===== config.mk =====
export PLATFORM = ihp-sg13g2
export DESIGN_NAME = fruit_scheduler
export DESIGN_NICKNAME = d
export VERILOG_FILES = /design/src/rtl/fruit_scheduler.sv
export SDC_FILE = /design/constraint.sdc
export NUM_CORES = 1
export LEC_CHECK = 0
export BUFFER_PORTS_ARGS = -buffer_cell sg13g2_buf_2
export CAP_MARGIN = 10
export CORE_MARGIN = 20
export CORE_UTILIZATION = 25
export CTS_CLUSTER_DIAMETER = 40
export DETAILED_ROUTE_END_ITERATION = 10
export GPL_TIMING_DRIVEN = 0
export PLACE_DENSITY = 0.44
export SKIP_CTS_REPAIR_TIMING = 1
export SYNTH_ARGS = -nofsm -noshare
export SYNTH_HDL_FRONTEND = slang
export SYNTH_SLANG_ARGS = --single-unit
export TNS_END_PERCENT = 20

===== constraint.sdc =====
create_clock -name clk -period 1.47 [get_ports clk]
set_input_delay 0.147 -clock clk [delete_from_list [all_inputs] [get_ports clk]]
set_output_delay 0.147 -clock clk [all_outputs]
set_load 0.01 [all_outputs]

===== src/rtl/fruit_scheduler.sv =====
// Falling-object sequencer for the catch game. On each frame tick it sweeps
// all object slots, one slot per cycle, through a single shared update path:
// it advances y, detects catches against the farmer lane, retires misses and
// spawns new objects from a lane LFSR.
// Optional build macro: SPEEDUP_EN (step grows with score_pos, capped at 2*STEP).
module fruit_scheduler #(
  parameter int unsigned N_OBJ     = 4,
  parameter int unsigned STEP      = 4,
  parameter int unsigned SPAWN_GAP = 16,
  parameter int unsigned CATCH_Y   = 320,
  parameter int unsigned Y_MAX     = 480,
  parameter logic [7:0]  LFSR_SEED = 8'hA5
) (
  input  logic                  clk,
  input  logic                  rst,
  input  logic                  enable,
  input  logic                  clear,
  input  logic                  tick,
  input  logic [2:0]            farmer_x,
  output logic [3*N_OBJ-1:0]    obj_x,
  output logic [10*N_OBJ-1:0]   obj_y,
  output logic [N_OBJ-1:0]      obj_active,
  output logic [5:0]            score_pos,
  output logic [5:0]            score_neg,
  output logic                  catch_pulse,
  output logic                  miss_pulse,
  output logic                  busy
);

  localparam int unsigned IdxW = (N_OBJ > 1) ? $clog2(N_OBJ) : 1;
  localparam int unsigned CdW  = $clog2(SPAWN_GAP + 1);
  localparam logic [IdxW-1:0] LastIdx = IdxW'(N_OBJ - 1);

  typedef enum logic [0:0] {StIdle, StSweep} state_e;

  state_e          state_q, state_d;
  logic [IdxW-1:0] idx_q, idx_d;
  logic            pending_q, pending_d;
  logic [CdW-1:0]  cd_q, cd_d, cd_eff;
  logic [7:0]      lfsr_q, lfsr_d;
  logic [2:0]      x_q [N_OBJ];
  logic [2:0]      x_d [N_OBJ];
  logic [9:0]      y_q [N_OBJ];
  logic [9:0]      y_d [N_OBJ];
  logic [N_OBJ-1:0] act_q, act_d;
  logic [5:0]      pos_q, pos_d, neg_q, neg_d;
  logic            catch_q, catch_d, miss_q, miss_d;
  logic [10:0]     step;
  logic [10:0]     y_new;

`ifdef SPEEDUP_EN
  // Step grows by one pixel per eight fruits caught, capped at twice the base step.
  always_comb begin
    step = 11'(STEP) + 11'(pos_q >> 3);
    if (step > 11'(2 * STEP)) step = 11'(2 * STEP);
  end
`else
  assign step = 11'(STEP);
`endif

  // 11-bit sum so an object near the bottom never wraps back to the top.
  assign y_new = {1'b0, y_q[idx_q]} + step;

  // Next-state: FSM sequencing plus the shared per-slot update datapath.
  always_comb begin
    state_d   = state_q;
    idx_d     = idx_q;
    pending_d = pending_q;
    cd_d      = cd_q;
    lfsr_d    = lfsr_q;
    x_d       = x_q;
    y_d       = y_q;
    act_d     = act_q;
    pos_d     = pos_q;
    neg_d     = neg_q;
    catch_d   = 1'b0;
    miss_d    = 1'b0;
    // Cooldown ticks down once per sweep, ahead of slot 0's evaluation.
    cd_eff = (idx_q == '0 && cd_q != '0) ? cd_q - CdW'(1) : cd_q;

    unique case (state_q)
      StIdle: begin
        if (enable && tick) begin
          state_d = StSweep;
          idx_d   = '0;
        end
      end
      StSweep: begin
        if (!enable) begin
          // Abandon the partial sweep; slot state stays frozen.
          state_d   = StIdle;
          pending_d = 1'b0;
        end else begin
          cd_d = cd_eff;
          if (tick) pending_d = 1'b1;

          if (act_q[idx_q]) begin
            if (y_new >= 11'(Y_MAX)) begin
              act_d[idx_q] = 1'b0;
              miss_d       = 1'b1;
            end else if (y_new >= 11'(CATCH_Y) && x_q[idx_q] == farmer_x) begin
              act_d[idx_q] = 1'b0;
              y_d[idx_q]   = y_new[9:0];
              catch_d      = 1'b1;
              if (idx_q == '0) begin
                neg_d = (neg_q == 6'd63) ? neg_q : neg_q + 6'd1;
              end else begin
                pos_d = (pos_q == 6'd63) ? pos_q : pos_q + 6'd1;
              end
            end else begin
              y_d[idx_q] = y_new[9:0];
            end
          end else if (cd_eff == '0) begin
            // Reloading the cooldown limits spawning to one slot per sweep.
            x_d[idx_q]   = lfsr_q[2:0];
            y_d[idx_q]   = '0;
            act_d[idx_q] = 1'b1;
            cd_d         = CdW'(SPAWN_GAP);
            lfsr_d       = {lfsr_q[6:0], lfsr_q[7] ^ lfsr_q[5] ^ lfsr_q[4] ^ lfsr_q[3]};
          end

          if (idx_q == LastIdx) begin
            if (pending_q || tick) begin
              idx_d     = '0;
              pending_d = 1'b0;
            end else begin
              state_d = StIdle;
            end
          end else begin
            idx_d = idx_q + IdxW'(1);
          end
        end
      end
      default: state_d = StIdle;
    endcase
  end

  // State registers; clear behaves exactly like reset and swallows a same-cycle tick.
  always_ff @(posedge clk) begin
    if (rst || clear) begin
      state_q   <= StIdle;
      idx_q     <= '0;
      pending_q <= 1'b0;
      cd_q      <= '0;
      lfsr_q    <= LFSR_SEED;
      for (int i = 0; i < int'(N_OBJ); i++) begin
        x_q[i] <= '0;
        y_q[i] <= '0;
      end
      act_q     <= '0;
      pos_q     <= '0;
      neg_q     <= '0;
      catch_q   <= 1'b0;
      miss_q    <= 1'b0;
    end else begin
      state_q   <= state_d;
      idx_q     <= idx_d;
      pending_q <= pending_d;
      cd_q      <= cd_d;
      lfsr_q    <= lfsr_d;
      x_q       <= x_d;
      y_q       <= y_d;
      act_q     <= act_d;
      pos_q     <= pos_d;
      neg_q     <= neg_d;
      catch_q   <= catch_d;
      miss_q    <= miss_d;
    end
  end

  // Pack per-slot registers onto the flat output buses.
  always_comb begin
    obj_x = '0;
    obj_y = '0;
    for (int i = 0; i < int'(N_OBJ); i++) begin
      obj_x[3*i +: 3]  = x_q[i];
      obj_y[10*i +: 10] = y_q[i];
    end
  end

  assign obj_active  = act_q;
  assign score_pos   = pos_q;
  assign score_neg   = neg_q;
  assign catch_pulse = catch_q;
  assign miss_pulse  = miss_q;
  assign busy        = (state_q == StSweep);

endmodule

===== ihp-sg13g2_excerpts/config.mk =====
# Some lines of ihp-sg13g2/config.mk
# A value set with ?= is a default, which the design's own settings replace.
export DONT_USE_CELLS += \
sg13g2_lgcp_1 \
sg13g2_sighold \
sg13g2_slgcp_1 \
sg13g2_dfrbp_2
export IO_PLACER_V ?= Metal2
export IO_PLACER_H ?= Metal3
export CORE_MARGIN ?= 17.5
export PLACE_DENSITY ?= 0.65
export MIN_ROUTING_LAYER    ?= Metal2
export MAX_ROUTING_LAYER    ?= Metal5

===== ihp-sg13g2_excerpts/tech.lef =====
# Some lines of ihp-sg13g2/lef/sg13g2_tech.lef
LAYER Metal1
  TYPE ROUTING ;
  DIRECTION HORIZONTAL ;
  PITCH 0.42 ;
  WIDTH 0.16 ;
END Metal1
LAYER Metal2
  TYPE ROUTING ;
  DIRECTION VERTICAL ;
  PITCH 0.48 ;
  WIDTH 0.20 ;
END Metal2
LAYER Metal3
  TYPE ROUTING ;
  DIRECTION HORIZONTAL ;
  PITCH 0.42 ;
  WIDTH 0.20 ;
END Metal3
LAYER Metal4
  TYPE ROUTING ;
  DIRECTION VERTICAL ;
  PITCH 0.48 ;
  WIDTH 0.20 ;
END Metal4
LAYER Metal5
  TYPE ROUTING ;
  DIRECTION HORIZONTAL ;
  PITCH 0.42 ;
  WIDTH 0.20 ;
END Metal5
# Some lines of ihp-sg13g2/lef/sg13g2_stdcell.lef
SITE CoreSite
  CLASS CORE ;
  SIZE 0.48 BY 3.78 ;
END CoreSite

===== ihp-sg13g2_excerpts/setRC.tcl =====
# Some lines of ihp-sg13g2/setRC.tcl
# kohm/um and pF/um, for estimates until the routed wires are extracted.
set_layer_rc -layer Metal2 -resistance 2.53519E-03 -capacitance 1.69121E-04
set_layer_rc -layer Metal3 -resistance 1.54329E-03 -capacitance 1.82832E-04
set_layer_rc -layer Metal4 -resistance 6.31424E-04 -capacitance 1.66454E-04
set_layer_rc -layer Metal5 -resistance 6.84051E-04 -capacitance 8.57431E-05
set_wire_rc -signal -resistance 2.07259E-03 -capacitance 1.73072E-04
set_wire_rc -clock -resistance 2.48603E-03 -capacitance 1.44812E-04

===== ihp-sg13g2_excerpts/cells.lib =====
/* An excerpt, not the whole library; the values are those that the flow read. Cells: for some kinds
   of gate, the type with the most total area after synthesis of the first run. It also covers part
   of the worst setup path after layout of the first run. Delay tables are given for some arcs of
   that path. Of an arc's conditions, only those that set its delay on the path are kept. Other
   cells, attributes and tables are omitted. */
/* ihp-sg13g2/lib/sg13g2_stdcell_typ_1p20V_25C.lib */
library (sg13g2_stdcell_typ_1p20V_25C) {
  delay_model : table_lookup;
  capacitive_load_unit (1,pf);
  leakage_power_unit : "1pW";
  time_unit : "1ns";
  voltage_unit : "1V";
  input_threshold_pct_fall : 50;
  input_threshold_pct_rise : 50;
  nom_temperature : 25;
  nom_voltage : 1.2;
  output_threshold_pct_fall : 50;
  output_threshold_pct_rise : 50;
  slew_lower_threshold_pct_fall : 20;
  slew_lower_threshold_pct_rise : 20;
  slew_upper_threshold_pct_fall : 80;
  slew_upper_threshold_pct_rise : 80;
  operating_conditions (sg13g2_stdcell_typ_1p20V_25C) {
    process : 1;
    temperature : 25;
    voltage : 1.2;
  }
  lu_table_template (TIMING_DELAY_7x7ds1) {
    variable_1 : input_net_transition;
    variable_2 : total_output_net_capacitance;
  }
  cell (sg13g2_a21oi_1) {
    area : 9.072;
    cell_leakage_power : 114.477;
    pin (Y) {
      direction : "output";
      function : "!((A1*A2)+B1)";
      max_capacitance : 0.3;
    }
    pin (A1) {
      direction : "input";
      capacitance : 0.00301392;
    }
    pin (A2) {
      direction : "input";
      capacitance : 0.00304949;
    }
    pin (B1) {
      direction : "input";
      capacitance : 0.00287829;
    }
  }
  cell (sg13g2_a221oi_1) {
    area : 14.5152;
    pin (Y) {
      direction : "output";
      function : "!((A1*A2)+(B1*B2)+C1)";
      max_capacitance : 0.3;
      timing () {
        related_pin : "A2";
        timing_sense : negative_unate;
        timing_type : combinational;
        when : "(A1 * B1 * !B2 * !C1)";
        cell_rise (TIMING_DELAY_7x7ds1) {
          index_1 ("0.0186, 0.0966, 0.174, 0.3294, 0.6408, 1.263, 2.5074");
          index_2 ("0.001, 0.0234, 0.039, 0.0648, 0.108, 0.18, 0.3");
          values ( \
            "0.118621, 0.318279, 0.455509, 0.682144, 1.06126, 1.69295, 2.74547", \
            "0.148888, 0.349803, 0.48724, 0.714417, 1.09371, 1.72585, 2.77782", \
            "0.16945, 0.373222, 0.510878, 0.738071, 1.11769, 1.74922, 2.80309", \
            "0.200227, 0.415539, 0.554807, 0.782205, 1.16219, 1.79458, 2.84683", \
            "0.241427, 0.486626, 0.633852, 0.867223, 1.24912, 1.88153, 2.93511", \
            "0.2868, 0.592015, 0.759565, 1.01333, 1.41199, 2.05194, 3.10514", \
            "0.339234, 0.742133, 0.949066, 1.24206, 1.68704, 2.36914, 3.44898" \
          );
        }
      }
    }
    pin (A1) {
      direction : "input";
      capacitance : 0.00296655;
    }
    pin (A2) {
      direction : "input";
      capacitance : 0.00300247;
    }
    pin (B1) {
      direction : "input";
      capacitance : 0.00292453;
    }
    pin (B2) {
      direction : "input";
      capacitance : 0.00302059;
    }
    pin (C1) {
      direction : "input";
      capacitance : 0.0028559;
    }
  }
  cell (sg13g2_buf_16) {
    area : 45.36;
    pin (X) {
      direction : "output";
      function : "A";
      max_capacitance : 4.8;
      timing () {
        related_pin : "A";
        timing_sense : positive_unate;
        timing_type : combinational;
        cell_rise (TIMING_DELAY_7x7ds1) {
          index_1 ("0.0186, 0.0966, 0.174, 0.3294, 0.6408, 1.263, 2.5074");
          index_2 ("0.001, 0.3744, 0.624, 1.0368, 1.728, 2.88, 4.8");
          values ( \
            "0.0559696, 0.129942, 0.174003, 0.246122, 0.366899, 0.567565, 0.901839", \
            "0.09361, 0.168776, 0.212744, 0.284899, 0.405533, 0.606663, 0.940961", \
            "0.118026, 0.195208, 0.238981, 0.311206, 0.431669, 0.632459, 0.966917", \
            "0.153532, 0.234971, 0.278392, 0.350112, 0.470125, 0.670778, 1.00496", \
            "0.20233, 0.294003, 0.336776, 0.408536, 0.527923, 0.72739, 1.06152", \
            "0.267844, 0.375442, 0.419163, 0.490642, 0.60992, 0.808407, 1.14129", \
            "0.357741, 0.487835, 0.534002, 0.609052, 0.728364, 0.926306, 1.25873" \
          );
        }
      }
    }
    pin (A) {
      direction : "input";
      capacitance : 0.0170499;
    }
  }
  cell (sg13g2_dfrbpq_1) {
    area : 48.9888;
    cell_leakage_power : 510.516;
    pin (Q) {
      direction : "output";
      function : "IQ";
      max_capacitance : 0.3;
    }
    pin (CLK) {
      direction : "input";
      capacitance : 0.00276968;
    }
    pin (D) {
      direction : "input";
      capacitance : 0.00141962;
    }
    pin (RESET_B) {
      direction : "input";
      capacitance : 0.00508666;
    }
    ff (IQ,IQN) {
      clear : "RESET_B'";
      clocked_on : "CLK";
      next_state : "D";
    }
  }
  cell (sg13g2_dfrbpq_2) {
    area : 50.8032;
    pin (Q) {
      direction : "output";
      function : "IQ";
      max_capacitance : 0.6;
      timing () {
        related_pin : "CLK";
        timing_sense : non_unate;
        timing_type : rising_edge;
        cell_rise (TIMING_DELAY_7x7ds1) {
          index_1 ("0.0186, 0.0966, 0.174, 0.3294, 0.6408, 1.263, 2.5074");
          index_2 ("0.001, 0.0468, 0.078, 0.1296, 0.216, 0.36, 0.6");
          values ( \
            "0.167479, 0.239245, 0.282804, 0.354412, 0.474129, 0.673521, 1.006", \
            "0.205028, 0.276785, 0.320311, 0.392013, 0.511729, 0.711206, 1.04357", \
            "0.230715, 0.302456, 0.345941, 0.417511, 0.537241, 0.736556, 1.0695", \
            "0.269105, 0.340814, 0.384362, 0.455974, 0.575667, 0.774967, 1.10725", \
            "0.3243, 0.396061, 0.439583, 0.511148, 0.630938, 0.830225, 1.16242", \
            "0.400433, 0.47233, 0.515871, 0.587529, 0.707205, 0.906748, 1.23883", \
            "0.502744, 0.575123, 0.618683, 0.690349, 0.810033, 1.00941, 1.34157" \
          );
        }
      }
    }
    pin (CLK) {
      direction : "input";
      capacitance : 0.00277906;
    }
    pin (D) {
      direction : "input";
      capacitance : 0.00142328;
    }
    pin (RESET_B) {
      direction : "input";
      capacitance : 0.00513072;
    }
    ff (IQ,IQN) {
      clear : "RESET_B'";
      clocked_on : "CLK";
      next_state : "D";
    }
  }
  cell (sg13g2_mux4_1) {
    area : 38.1024;
    cell_leakage_power : 464.975;
    pin (X) {
      direction : "output";
      function : "(A0*(!S0*!S1))+(A1*(S0*!S1))+(A2*(!S0*S1))+(A3*(S0*S1))";
      max_capacitance : 0.3;
    }
    pin (A0) {
      direction : "input";
      capacitance : 0.0027824;
    }
    pin (A1) {
      direction : "input";
      capacitance : 0.00275974;
    }
    pin (A2) {
      direction : "input";
      capacitance : 0.00278105;
    }
    pin (A3) {
      direction : "input";
      capacitance : 0.00284281;
    }
    pin (S0) {
      direction : "input";
      capacitance : 0.00824878;
    }
    pin (S1) {
      direction : "input";
      capacitance : 0.00501805;
    }
  }
  cell (sg13g2_nand3_1) {
    area : 9.072;
    cell_leakage_power : 87.1848;
    pin (Y) {
      direction : "output";
      function : "!(A*B*C)";
      max_capacitance : 0.3;
    }
    pin (A) {
      direction : "input";
      capacitance : 0.00287977;
    }
    pin (B) {
      direction : "input";
      capacitance : 0.00300949;
    }
    pin (C) {
      direction : "input";
      capacitance : 0.00297917;
    }
  }
  cell (sg13g2_nor2_1) {
    area : 7.2576;
    cell_leakage_power : 82.9235;
    pin (Y) {
      direction : "output";
      function : "!(A+B)";
      max_capacitance : 0.3;
    }
    pin (A) {
      direction : "input";
      capacitance : 0.00304068;
    }
    pin (B) {
      direction : "input";
      capacitance : 0.00291906;
    }
  }
}

-- Word-level counts from Yosys, hierarchy flattened
Index checks and enable logic that the tools add are counted.
- register bits: 87
- latch bits: 0
- memory bits (writable): 0
- memory bits (read-only): 0
- input port bits: 8
- output and inout bits: 71
- memories: 0
- $add $sub $neg: 5
- $mul: 0
- divide/modulo/power cells: 0
- $lt $le $gt $ge: 6
- eq/ne operators: 9
- shifts and indexed selects: 0
- mux-type cells: 42
- bitwise operators: 16
- reductions and logical operators: 20
- operator list (operator ; number):
    $mux 40 ; 3
    $and 40x40->40 ; 1
    $bwmux 40 ; 1
    $not 40->40 ; 1
    $mux 10 ; 3
    $ge 11x9->1 const B ; 2
    $bmux 10 s2 ; 1
    $demux 10 s2 ; 1
    $mux 4 ; 4
    $mux 5 ; 3
    $reduce_and 7->1 ; 2
    $add 6x1->6 const B ; 2
    $bwmux 12 ; 1
    $eq 6x6->1 const B ; 2
    $mux 1 ; 12
    $reduce_and 4->1 ; 3
    $add 10x3->11 const B ; 1
    $mux 3 ; 3
    $mux 2 ; 4
    $not 1->1 ; 7
    $bmux 3 s2 ; 1
    $demux 3 s2 ; 1
    $ne 2x2->1 const B ; 3
    $logic_and 1x1->1 ; 5
    28 further kinds ; 31

-- Depth between registers and ports, before layout
Gate-level depths: netlist of the first run.
- word-level depth: 10
- gate-level depth with buffers: 10
- depth with buffers taken out: 6

-- Worst setup path before layout of the first run
Ideal clock, no wire load.
- kind: reg2reg
- start point: reg idx_q[0]
- end point: reg pos_q[0], in the netlist score_pos[0]
- arrival: 1.396 ns
- data required time: 1.332 ns
- slack: -0.064 ns
- cell stages (with the launch flop): 10
- cells stage by stage: dfrbpq_1 -> buf_16 -> mux4_1 -> buf_8 -> nand4_1 -> buf_4 -> a221oi_1 -> buf_8 -> nand3_1 -> a221oi_1
- cells in the longest elaborated chain, start to end: 8
- ends and longest elaborated chain (what ; line ; source):
    start, declared ; 37 ; logic [IdxW-1:0] idx_q, idx_d;
    start signal, assigned ; 157 ; idx_q <= idx_d;
    $not 2->3 (not written as such) ; 62, 101 ;
    $bmux 10 s2 ; 62 ; assign y_new = {1'b0, y_q[idx_q]} + step;
    $mux 10 (not written as such) (2 in series) ; 62 ;
    $add 10x3->11 ; 62 ;
    $ge 11x9->1, on equally long branches ; 101, 98 ;
    $logic_and 1x1->1 / $not 1->1 (equally long branches) ; - ;
    $reduce_and 7->1 (no line) (*) ; - ;
    end signal, assigned ; 164 ; pos_q <= pos_d;
    end, declared ; 46 ; logic [5:0] pos_q, pos_d, neg_q, neg_d;
Mark *: on every way between the ends. The rest lies on a longest branch, timed or not. The select of a mux whose other input is x is not followed.
A chain may end at the register's enable or synchronous reset.

-- Worst setup path in the final report of the first run
Same ends and word-level chain as after synthesis.

-- Cells and area after synthesis of the first run, for the excerpt's cell types
- instances and area (library cell ; number ; total area (µm²)):
    dfrbpq_1 ; 87 ; 4262.0
    mux4_1 ; 13 ; 495.3
    nand3_1 ; 46 ; 417.3
    nor2_1 ; 52 ; 377.4
    a21oi_1 ; 30 ; 272.2
    a221oi_1 ; 5 ; 72.6
    buf_16 ; 1 ; 45.4
    other types (28) ; 266 ; 2719.4
    all cells ; 500 ; 8661.6

-- Worst setup path after layout of the first run, arc by arc
Loads are pin plus wire capacitance. Wire resistance can move a delay away from a plain table lookup.
- kind: reg2reg
- clock arrival at the launching flip-flop: 0.2974 ns
- arc by arc (library cell ; timing arc ; edges ; wire delay to the input (ns) ; input transition (ns) ; load capacitance (pF) ; cell delay (ns) ; output arrival (ns)):
    dfrbpq_2 ; CLK->Q ; rise->rise ; 0.0000 ; 0.0282 ; 0.0182 ; 0.1990 ; 0.4964
    buf_16 ; A->X ; rise->rise ; 0.0002 ; 0.0495 ; 0.0979 ; 0.0887 ; 0.5853
    buf_16 ; A->X ; rise->rise ; 0.0016 ; 0.0379 ; 0.0377 ; 0.0724 ; 0.6593
    buf_16 ; A->X ; rise->rise ; 0.0007 ; 0.0238 ; 0.0943 ; 0.0762 ; 0.7361
    mux4_1 ; S0->X ; rise->fall ; 0.0015 ; 0.0362 ; 0.0107 ; 0.2386 ; 0.9763
    xor2_1 ; A->X ; fall->fall ; 0.0002 ; 0.0606 ; 0.0143 ; 0.1400 ; 1.1164
    a21o_1 ; B1->X ; fall->fall ; 0.0002 ; 0.1010 ; 0.0042 ; 0.1332 ; 1.2498
    a221oi_1 ; C1->Y ; fall->rise ; 0.0000 ; 0.0314 ; 0.0031 ; 0.0814 ; 1.3312
    buf_2 ; A->X ; rise->rise ; 0.0000 ; 0.1104 ; 0.0283 ; 0.1398 ; 1.4711
    buf_8 ; A->X ; rise->rise ; 0.0011 ; 0.0689 ; 0.0301 ; 0.0915 ; 1.5637
    buf_16 ; A->X ; rise->rise ; 0.0010 ; 0.0298 ; 0.0393 ; 0.0688 ; 1.6335
    nand3_1 ; B->Y ; rise->fall ; 0.0010 ; 0.0238 ; 0.0086 ; 0.1012 ; 1.7357
    a221oi_1 ; A2->Y ; fall->rise ; 0.0001 ; 0.0965 ; 0.0032 ; 0.1682 ; 1.9040
- arrival: 1.9040 ns
- data required time: 1.6242 ns
- slack: -0.2798 ns

==> results of run 1 <==
## area by class of cell
type                            count  area [sq um]
Inverter                           20           111
Clock buffer                       17           749
Buffer                             36           517
Multi-Input combinational cell    355          3970
Timing Repair Buffer              147          1600
Fill cell                        2215         21800
Tie cell                           87           631
Clock inverter                      9          49.0
Sequential cell                    87          4270
## synth_stat cells, drive strengths merged, types with 7 or more instances
| master | number | area, sq um |
|---|---|---|
| a21o | 14 | 178 |
| a21oi | 30 | 272 |
| a22oi | 10 | 108 |
| and2 | 19 | 172 |
| and3 | 7 | 88.9 |
| buf | 37 | 415 |
| dfrbpq | 87 | 4260 |
| inv | 20 | 109 |
| mux2 | 19 | 345 |
| mux4 | 13 | 495 |
| nand2 | 49 | 356 |
| nand3 | 46 | 417 |
| nor2 | 54 | 399 |
| nor3 | 14 | 142 |
| o21ai | 27 | 245 |
| or2 | 8 | 72.6 |
| xnor2 | 10 | 145 |
## kinds of logic (layout without fill, tap and decap cells)
logic type / Yosys count / count (layout)
other: 1 / 87
buffers and inverters: 57 / 229
multiplexers: 32 / 32
AO/OA/AOI/OAI: 86 / 86
flip-flops: 87 / 87
AND/OR/NAND/NOR: 223 / 223
XOR/XNOR: 14 / 14
## final timing paths
| check | endpoint | depth (start not counted) | startpoint |
|---|---|---|---|
| setup reg to reg | score_pos[0]$_SDFFE_PP0P_ | 12 | idx_q[0]$_SDFFE_PP0P_ |
| hold reg to reg | obj_y[19]$_SDFFE_PP0P_ | 1 | obj_y[19]$_SDFFE_PP0P_ |
| setup / recovery | score_pos[0]$_SDFFE_PP0P_ | 12 | idx_q[0]$_SDFFE_PP0P_ |
| hold / removal | pending_q$_SDFFE_PP0P_ | 3 | tick |
## routing by layer
metal / global-route usage, % / vias up / share of wire, %
Metal1: - / 2251 / -
Metal2: 14.7 / 1998 / 54
Metal3: 9.41 / 95 / 43
Metal4: 0.0172 / 0 / 3.1
Metal5: 0 / - / 0
## sequential cells by signal, indices dropped and copies added, names as in the netlist
name / flops
obj_y: 40
obj_x: 12
lfsr_q: 8
score_neg: 6
score_pos: 6
cd_q: 5
obj_active: 4
idx_q: 2
busy: 1
catch_pulse: 1
miss_pulse: 1
pending_q: 1
## metrics by stage
step	power [mW]	setup WS (ns)	area, sq um
3_3_place_gp	3.34	-0.396	10000
2_1_floorplan	3.30	-0.0156	9290
5_1_grt	5.94	-0.362	11900
6_report	5.79	-0.280	11900
4_1_cts	5.82	-1.10	11000
3_5_place_dp	3.35	-1.09	10200
## cells in the final DEF, fill, tap and decap left out, drive strengths merged, types with 5 or more instances in the layout
master,n
buf,200
a221oi,5
a21o,14
nand2b,5
a21oi,30
a22oi,10
dfrbpq,87
nand2,49
nor3,14
and2,19
tiehi,87
nand3,46
nor2,54
and3,7
o21ai,27
nand4,5
xnor2,10
inv,29
or2,8
mux4,13
mux2,19
## critical path: stages, from the launching register on
cell and delay (ns):
sg13g2_dfrbpq_2 0.20, sg13g2_buf_16 0.09, sg13g2_buf_16 0.07, sg13g2_buf_16 0.08
sg13g2_mux4_1 0.24, sg13g2_xor2_1 0.14, sg13g2_a21o_1 0.13, sg13g2_a221oi_1 0.08
sg13g2_buf_2 0.14, sg13g2_buf_8 0.09, sg13g2_buf_16 0.07, sg13g2_nand3_1 0.10
sg13g2_a221oi_1 0.17
## where the power goes
part | internal (mW) | switching, mW
clock | 1.65 | 0.798
combinational | 0.0447 | 0.0986
sequential | 3.19 | 0.00227
==> results.md, run 1 <==
Floorplan:
- The I/O pin count is 79.
- Measured along the x axis, the die boundary spans 226 microns.
- The placeable core area is 0.0337 sq mm.
- The die area is 0.0511 sq mm.
- Once the floorplan was initialized, standard cells occupied 25.7% of the core.
- For this floorplan the total number of well-tap instances is 0.
- In this run the vertical extent of the chip is 226 microns.
- The initialized floorplan defines 48 standard-cell rows.

STA:
- The number of max-fanout violations in the final report is 1.
- The period utilization is 119%.
- The final count of negative-setup-slack endpoints is 74.
- The worst clock skew is 0.0104 ns.
- In this run the tightest slew margin relative to its limit is 88.5%.
- At the pin with the least slew margin, the transition time is 0.287 ns.
- The number of max-slew violations in the final report is 0.
- Final hold analysis gives a worst-case slack of 0.0572 ns.
- The worst path setup slack after routing is -0.280 ns.
- For the final routed database, the setup TNS stands at -10.32 ns.
- Setup repair after global routing could not meet its margin everywhere.
- The count of final hold-check violations is 0.
- The post-layout minimum cycle time is 1.75 ns.
- The timing-limited maximum frequency is 572 MHz.

Logic synthesis:
- For this run, the number of Yosys warnings is 1.
- The synthesized netlist contains 35 unique library cells.
- The multiplexer share of the synthesized area is 9.70%.
- The fraction of the mapped netlist area in simple logic gates is 22.5%.
- The xor and xnor fraction of the mapped netlist area is 2.35%.
- The count of state elements after synthesis is 87.
- The most instantiated flip-flop cell in the synthesis netlist is sg13g2_dfrbpq_1.
- The register area share after synthesis is 49.2%.
- The dominant combinational cell family by area after synthesis is simple AND/OR/NAND/NOR gates.
- The average cell area after synthesis is 17.3 sq um.
- The synthesized netlist devotes 10.1% of its cell area to compound gates.
- Counting every instance in the synthesized netlist gives 500.
- The synthesized netlist occupies a cell area of 0.00866 sq mm.

Drt:
- The count of nets left with antenna violations once routing finished came out at 0.
- The detailed router put a total of 12500 microns of wire on Metal2.
- Detailed routing inserted a total of 4344 vias.
- The total length of routed Metal4 wires is 720 microns.
- After detailed routing, the number of remaining DRC violations is 0.
- In the routed layout, each cell is associated on average with a via count of 5.73.
- The detailed-route wire length is 23000 microns.
- After the first detailed-routing iteration, the DRC count stood at 160.
- The post-detailed-route wirelength per cell is 30.4 microns.
- The total Metal3 wirelength after detailed routing is 9810 microns.
- The first detailed-routing pass ran for 4 iterations.

Placement:
- The placed wire-length estimate is 17900 microns.
- During placement, the flow inserted port buffers numbering 78.
- The number of placed instances, taps included is 687.
- At the end of routability-driven placement, the weighted congestion stood at 0.505.

CTS:
- The largest buffer count on any clock path is 2.
- Clock-pin slew was measured on the worst setup and hold paths at 0.03 ns.
- The root cell of the clock tree is sg13g2_buf_8.
- The H-tree level count is 4.
- TritonCTS built the clock tree.
- The TritonCTS buffer count is 17.
- The later pin in the worst-skew pair is clocked with a latency of 0.30 ns.
- Counting every sink on the clock net gives 87.

Setup path:
- In this run the worst path has a maximum fanout of 8.
- The worst setup path is captured at a flop.
- The reg-to-reg setup timing slack is -0.28 ns.
- The worst setup path is of the flop to flop kind.
- For the worst setup path, the data required time is 1.62 ns.
- Data on the critical path arrives at its endpoint at 1.90 ns.
- The worst setup path is launched from a flop.

Global route:
- The pin count of the biggest net entering global routing is 17.
- The number of global-route vias before repair is 4279.
- After global routing the overflow that remains totals 0.
- The wire length of the first global-routing pass is 32900 microns.
- Global routing used 5.90% of the available tracks across all layers.
- The number of antenna violations at the first check in global routing is 0.

Hold path:
- The type of the worst min-delay path is input port to flop.

Finish:
- The number of inserted diodes is 0.
- Relative to the synthesized area, the layout overhead comes to 37.3%.
- Cells fill 35.3% of the core in the end.
- The fraction of layout instances using a drive strength above 1 is 22.4%.
- The count of placed standard cells in the final layout, fillers left out is 758.
- For this run, the post-layout net count is 759.

Power and ir drop:
- The largest voltage drop on the vdd net is 10.8 mV.
- Power spread over the standard cell area amounts to 486 mW/mm^2.
- The analysis attributes to cell leakage a power of 1430 nW.

Outcome:
- The final reports fail on fanout limit, setup timing.
- The run finished, with violations left.

Job:
- The total of max-cap violations is 0.
(Power assumes the default switching activity.)
==> run 2: changes to the inputs <==
Settings changed: PLACE_DENSITY 0.44 to 0.42.
Clock period 1.47 ns to 1.7 ns, I/O delays scaled along.
==> results.md, run 2 (synthesis results as in run 1) <==
Finish:
- The fill cell instance count of the final layout is 2213.
- The area occupied by multi-input gates is 0.00396 sq mm.
- Compared with the post-synthesis result, the final layout area differs by 35.8%.
- The final layout contains 748 nets.
- The number of inserted diodes is 0.
- Registers take 0.00426 sq mm.
- Cells fill 34.9% of the core in the end.
- The fraction of layout instances using a drive strength above 1 is 21.7%.
- Leaving out fill and tap cells, the most frequent cells in the layout are sg13g2_buf_2 (87), sg13g2_tiehi (87), sg13g2_dfrbpq_1 (86).
- The register with the most flip-flops in the layout has 40 of them.

STA:
- The relative max-transition margin is 88.2%.
- The worst clock skew is 0.00364 ns.
- The final count of negative-setup-slack endpoints is 13.
- The setup total negative slack is -0.515 ns.
- The period utilization is 104%.
- The transition time at the pin with the least slew margin is 0.296 ns.
- The number of max-fanout violations in the final report is 1.
- Setup repair after global routing could not meet its margin everywhere.
- The number of max-slew violations in the final report is 0.
- The count of final hold-check violations is 0.
- The worst path in the final design needs a cycle of 1.77 ns, including I/O delays and setup.
- The worst slack on hold paths is 0.0856 ns.
- Derived from the worst setup path, the maximum achievable clock frequency is 565 MHz.
- The worst path setup slack after routing is -0.0691 ns.

Floorplan:
- The placeable core area is 0.0337 sq mm.
- Once the floorplan was initialized, standard cells occupied 25.7% of the core.
- The floorplan die height is 226 microns.
- The I/O pin count is 79.
- The number of well-tap cells placed is 0.
- The initialized floorplan defines 48 standard-cell rows.
- The die area is 0.0511 sq mm.
- In this run the horizontal extent of the chip is 226 microns.

Hold path:
- The worst hold path startpoint is tick.
- The type of the worst min-delay path is input port to flop.

Placement:
- The pre-CTS worst setup slack is -0.828 ns.
- Once detailed placement completed, the half-perimeter wirelength came to 17900 microns.
- The count of buffers added on input and output ports is 78.
- The final weighted congestion in routability-driven placement is 0.502.

Drt:
- The routed layout has 4234 vias.
- In this run, the number of DRC markers left after iteration 0 of detailed routing was 137.
- The detailed-route wire length is 23200 microns.
- The count of TritonRoute iterations in the first routing pass is 4.
- The average via count per standard cell is 5.67.
- The detail route stage leaves a number of antenna-violating nets equal to 0.
- Dividing the detail-routed wire length by the instance count gives 31.0 microns.
- In the routed design, unresolved DRC markers number 0.

Power and ir drop:
- The design draws 5.01 mW.
- The power density over the cells is 425 mW/mm^2.
- For this design the static power due to leakage is 1430 nW.
- The worst-case IR drop observed on VDD is 3.95 mV.

Setup path:
- The kind of end point of the critical path is a flop.
- Of all nets on the critical path, the largest fanout is 8.
- Traced cell by cell, the critical path runs through buf_16 -> buf_16 -> buf_16 -> mux4_1 -> nand3_1 -> a221oi_1 -> buf_4 -> buf_8 -> nor2_2 -> nor2_2 -> a21o_1.
- The kind of start point of the critical path is a flop.
- The reg-to-reg setup timing slack is -0.07 ns.
- The data arrival at the endpoint of the critical path is 1.95 ns.
- The critical path's largest stage delay is 0.24 ns.
- The endpoint required time on the critical path is 1.88 ns.
- The cell with the largest stage delay on the worst path is sg13g2_mux4_1.
- The kind of critical path is flop to flop.
- Counting stages on the worst path, the most repeated cell is sg13g2_buf_16.
- The launching point of the worst reg2reg path is idx_q[0]$_SDFFE_PP0P_.
- The most critical setup path has its startpoint at idx_q[0]$_SDFFE_PP0P_.

Global route:
- In this run the most used layer during global routing was Metal2.
- Entering global routing, the biggest net connects 17 pins.
- The fraction of Metal3 tracks used by global routing is 9.51%.
- For this run, global-route usage on Metal4 was measured as 0.0859%.
- The wire length of the first global-routing pass is 33500 microns.
- In the global route stage, Metal2 resource usage came out at 15.1%.
- The number of global-route vias before repair is 4294.
- For this run the aggregate overflow at the end of global routing stands at 0.
- The global routing usage summed across all routing layers is 6.01%.
- The number of antenna violations at the first check in global routing came to 0.

CTS:
- The clock latency at the later pin of the worst-skew pair is 0.30 ns.
- No sink is reached through more buffers than the 2 on the longest clock path.
- After clock tree synthesis, the clock-pin slew on the worst setup and hold paths is 0.03 ns.
- The root cell of the clock tree is sg13g2_buf_8.
- CTS saw 87 sinks.
- The H-tree level count is 4.
- The clock tree from TritonCTS is done.
- The number of clock buffers added by TritonCTS is 17.

Outcome:
- The checks that failed: fanout limit, setup timing.
- The run finished, with violations left.

Job:
- The tool flagged a number of max-cap violations equal to 0.
run 2: cell types whose count changed in the layout (fill, tap and decap cells not counted), moves of 2 or more:
cell | before | now
sg13g2_buf_1 | 61 | 54
sg13g2_buf_2 | 94 | 87
sg13g2_a21oi_1 | 24 | 27
sg13g2_a21oi_2 | 6 | 3
sg13g2_buf_4 | 4 | 7
sg13g2_buf_16 | 25 | 23
sg13g2_buf_8 | 16 | 18
sg13g2_nand2_1 | 45 | 47
sg13g2_nand2_2 | 4 | 2
sg13g2_nor2_1 | 48 | 46
sg13g2_nor2_2 | 6 | 8
run 2: layout make-up:
type,instances,share of cell area (%)
multi-input cells,355,33.7
repair buffers,137,12.8
plain buffers,35,4.18
inverters,20,0.941
clock buffers,17,6.37
clock inverters,9,0.416
tie cells,87,5.37
flip-flops and latches,87,36.2
run 2: path summary, 6_finish.rpt:
check                           end  depth (start not counted)
max          obj_y[20]$_SDFFE_PP0P_                         11
min          pending_q$_SDFFE_PP0P_                          3
max reg2reg  obj_y[20]$_SDFFE_PP0P_                         11
min reg2reg  obj_y[29]$_SDFFE_PP0P_                          1
run 2: where the power goes:
group | switching (mW) | internal (mW) | total [mW]
clock | 0.697 | 1.42 | 2.12
combinational | 0.0845 | 0.0359 | 0.121
sequential | 0.00184 | 2.76 | 2.76
total | 0.783 | 4.22 | 5.01
run 2: worst max-delay path: cells and delay by family (launching register included):
| kind | cells | cell delay (ns) |
|---|---|---|
| DFF | 1 | 0.19 |
| and+or+nand+nor | 3 | 0.37 |
| muxes | 1 | 0.24 |
| buffers and inverters | 5 | 0.47 |
| AOI/OAI and AO/OA | 2 | 0.36 |
run 2: layer usage:
layer | vias to the layer above | routed length (microns) | share of wire (%)
Metal4 | 0 | 688 | 3.0
Metal2 | 1938 | 12400 | 53
Metal5 | - | 0 | 0
Metal1 | 2218 | - | -
Metal3 | 78 | 10100 | 44
run 2: through the flow:
step | area (sq um) | std cells
floorplan | 9290 | 586
global placement | 9990 | 664
detailed placement | 10200 | 687
CTS | 11000 | 713
global route | 11800 | 747
finish | 11800 | 747
==> run 3: changes to the inputs <==
Settings changed: GPL_TIMING_DRIVEN 0 to default.
Clock period 1.7 ns to 1.9 ns, I/O delays scaled along.
==> results.md, run 3 (synthesis results as in run 1) <==
Setup path:
- The reg-to-reg setup timing slack is 0.13 ns.
- STA classifies the critical path startpoint as a flop.
- At the worst endpoint, the arrival time is 1.95 ns.
- The endpoint required time on the critical path is 2.09 ns.
- STA classifies the critical path endpoint as a flop.
- The number of cells on the worst reg-to-reg path is 9.
- The maximum fanout encountered on the critical timing path is 8.
- The kind of critical path is flop to flop.

Job:
- Across the run, the number of max-cap violations was 0.

Global route:
- The wire length of the first global-routing pass is 31300 microns.
- The global routing usage summed across all routing layers is 5.53%.
- The number of antenna violations at the first check in global routing is 0.
- Entering global routing, the biggest net connects 17 pins.
- The number of global-route vias before repair came to 4189.
- After global routing the overflow that remains totals 0.

Drt:
- Routed signal wires occupy layers up through Metal4.
- In this run, the number of DRC markers left after iteration 0 of detailed routing was 148.
- The number of nets with antenna violations after routing is 0.
- After detailed routing, the average wire length per cell comes to 29.6 microns.
- The total Metal3 wirelength after detailed routing is 9210 microns.
- The detailed router placed 4035 vias in this run.
- The average via count per standard cell is 5.72.
- The total length of routed Metal4 wires is 472 microns.
- Before antenna repair, the detailed router went through 4 iterations.
- After detailed routing, the number of remaining DRC violations is 0.
- In the final routing, the length of wire on Metal2 measures 11200 microns.
- The detailed-route wire length is 20900 microns.

Floorplan:
- The floorplan die height is 226 microns.
- The number of well-tap cells placed is 0.
- The floorplan has 48 rows.
- For this configuration, the core starts out at a cell density of 25.7%.
- The I/O pin count is 79.
- The die is 226 microns wide.
- The placeable core area is 0.0337 sq mm.
- The floorplan step defined a die boundary enclosing 0.0511 sq mm.

Hold path:
- The type of the worst min-delay path is input port to flop.
- Counting instances, the worst hold path has a depth of 3.

Finish:
- The final layout contains 707 nets.
- The count of placed standard cells in the final layout, fillers left out is 706.
- Compared with the post-synthesis result, the final layout area differs by 25.1%.
- The number of inserted diodes is 0.
- The fill cell instance count of the final layout is 2265.
- The area occupied by multi-input gates is 0.00387 sq mm.
- The flip-flop count of the largest register after layout is 40.
- Across the whole layout, storage elements account for 0.00426 sq mm.
- The post-route netlist has 16.3% of its cells at a drive strength greater than 1.
- The final core utilization is 32.1%.
- The library cells used most frequently in the layout, excluding fill and tap cells, are sg13g2_dfrbpq_1 (87), sg13g2_tiehi (87), sg13g2_buf_2 (87).

STA:
- The period utilization is 93.0%.
- Static timing analysis puts the maximum clock frequency at 566 MHz.
- The setup total negative slack is 0 ns.
- The worst clock skew is 0.00408 ns.
- Setup repair after global routing left no endpoint under its margin.
- The final count of negative-setup-slack endpoints is 0.
- The transition time at the pin with the least slew margin is 0.410 ns.
- The number of max-slew violations in the final report is 0.
- The post-layout minimum cycle time is 1.77 ns.
- The count of final hold-check violations is 0.
- Setup slack closes at 0.133 ns.
- The number of max-fanout violations in the final report came to 1.
- The worst pin sits at a relative slew slack of 83.6%.

Power and ir drop:
- The largest voltage drop on the vdd net is 3.26 mV.
- The leakage power is 1470 nW.
- Dividing total power by cell area gives a power density of 411 mW/mm^2.

Placement:
- The number of placed instances, taps included, is 677.
- OpenSTA, run right after detailed placement, puts the worst setup slack at 0.0193 ns.
- The count of buffers added on input and output ports is 78.
- The placed wire-length estimate is 16800 microns.
- The final weighted congestion in routability-driven placement is 0.502.

CTS:
- The number of sinks handled by clock tree synthesis is 87.
- Buffers inserted during clock tree synthesis total 17.
- The cell sitting at the root of the clock tree is a sg13g2_buf_8.
- Clock-pin slew was measured on the worst setup and hold paths at 0.03 ns.
- The clock tree from TritonCTS is done.
- The H-tree level count is 4.
- In this run the deepest clock path goes through 2 buffers.
- The clock latency at the later pin of the worst-skew pair is 0.30 ns.

Outcome:
- The final reports fail on fanout limit.
- The flow ran to the end, but the final reports show violations.
[run 3: cell count changes in the layout (fill, tap and decap cells not counted), sizes merged]
cell  previous run  this run
buf            189       148
[run 3: path summary, 6_finish.rpt]
kind	start	to
worst min register to register	obj_y[29]$_SDFFE_PP0P_	obj_y[29]$_SDFFE_PP0P_
worst max-delay path	idx_q[0]$_SDFFE_PP0P_	obj_y[27]$_SDFFE_PP0P_
worst max register to register	idx_q[0]$_SDFFE_PP0P_	obj_y[27]$_SDFFE_PP0P_
worst min-delay path	tick	pending_q$_SDFFE_PP0P_
[run 3: final cells by class]
type / count / share of cell area, %
inverter: 20 / 1.00
clock inverter: 9 / 0.452
sequential: 87 / 39.3
clock buffer: 17 / 6.92
tie: 87 / 5.83
multi-input combinational: 355 / 35.7
timing repair buffer: 131 / 10.7
[run 3: through the flow]
| stage | power, mW | hold WS [ns] | instance area, sq um |
|---|---|---|---|
| 5_1_grt | 4.58 | 0.0838 | 10800 |
| 6_report | 4.45 | 0.105 | 10800 |
| 3_3_place_gp | 2.59 | 0.282 | 10000 |
| 4_1_cts | 4.49 | 0.0943 | 10800 |
| 3_5_place_dp | 2.59 | 0.284 | 10000 |
| 2_1_floorplan | 2.55 | 0.271 | 9290 |
[run 3: critical path: stages, from the launching register on]
cell and delay (ns):
sg13g2_dfrbpq_1 0.20, sg13g2_buf_4 0.16, sg13g2_mux4_1 0.24, sg13g2_nand3_1 0.16, sg13g2_a221oi_1 0.23, sg13g2_buf_2 0.15, sg13g2_nand2b_1 0.07, sg13g2_buf_1 0.21
sg13g2_nor2_1 0.10, sg13g2_a21o_1 0.13
[run 3: report_power, final]
group	switching (mW)	internal (mW)
sequential	0.00227	2.47
clock	0.609	1.27
combinational	0.0668	0.0239
total	0.678	3.77
[run 3: metal layers]
| layer | vias to the layer above | global-route usage [%] |
|---|---|---|
| Metal1 | 2147 | - |
| Metal5 | - | 0 |
| Metal4 | 0 | 0 |
| Metal3 | 66 | 8.83 |
| Metal2 | 1822 | 13.8 |
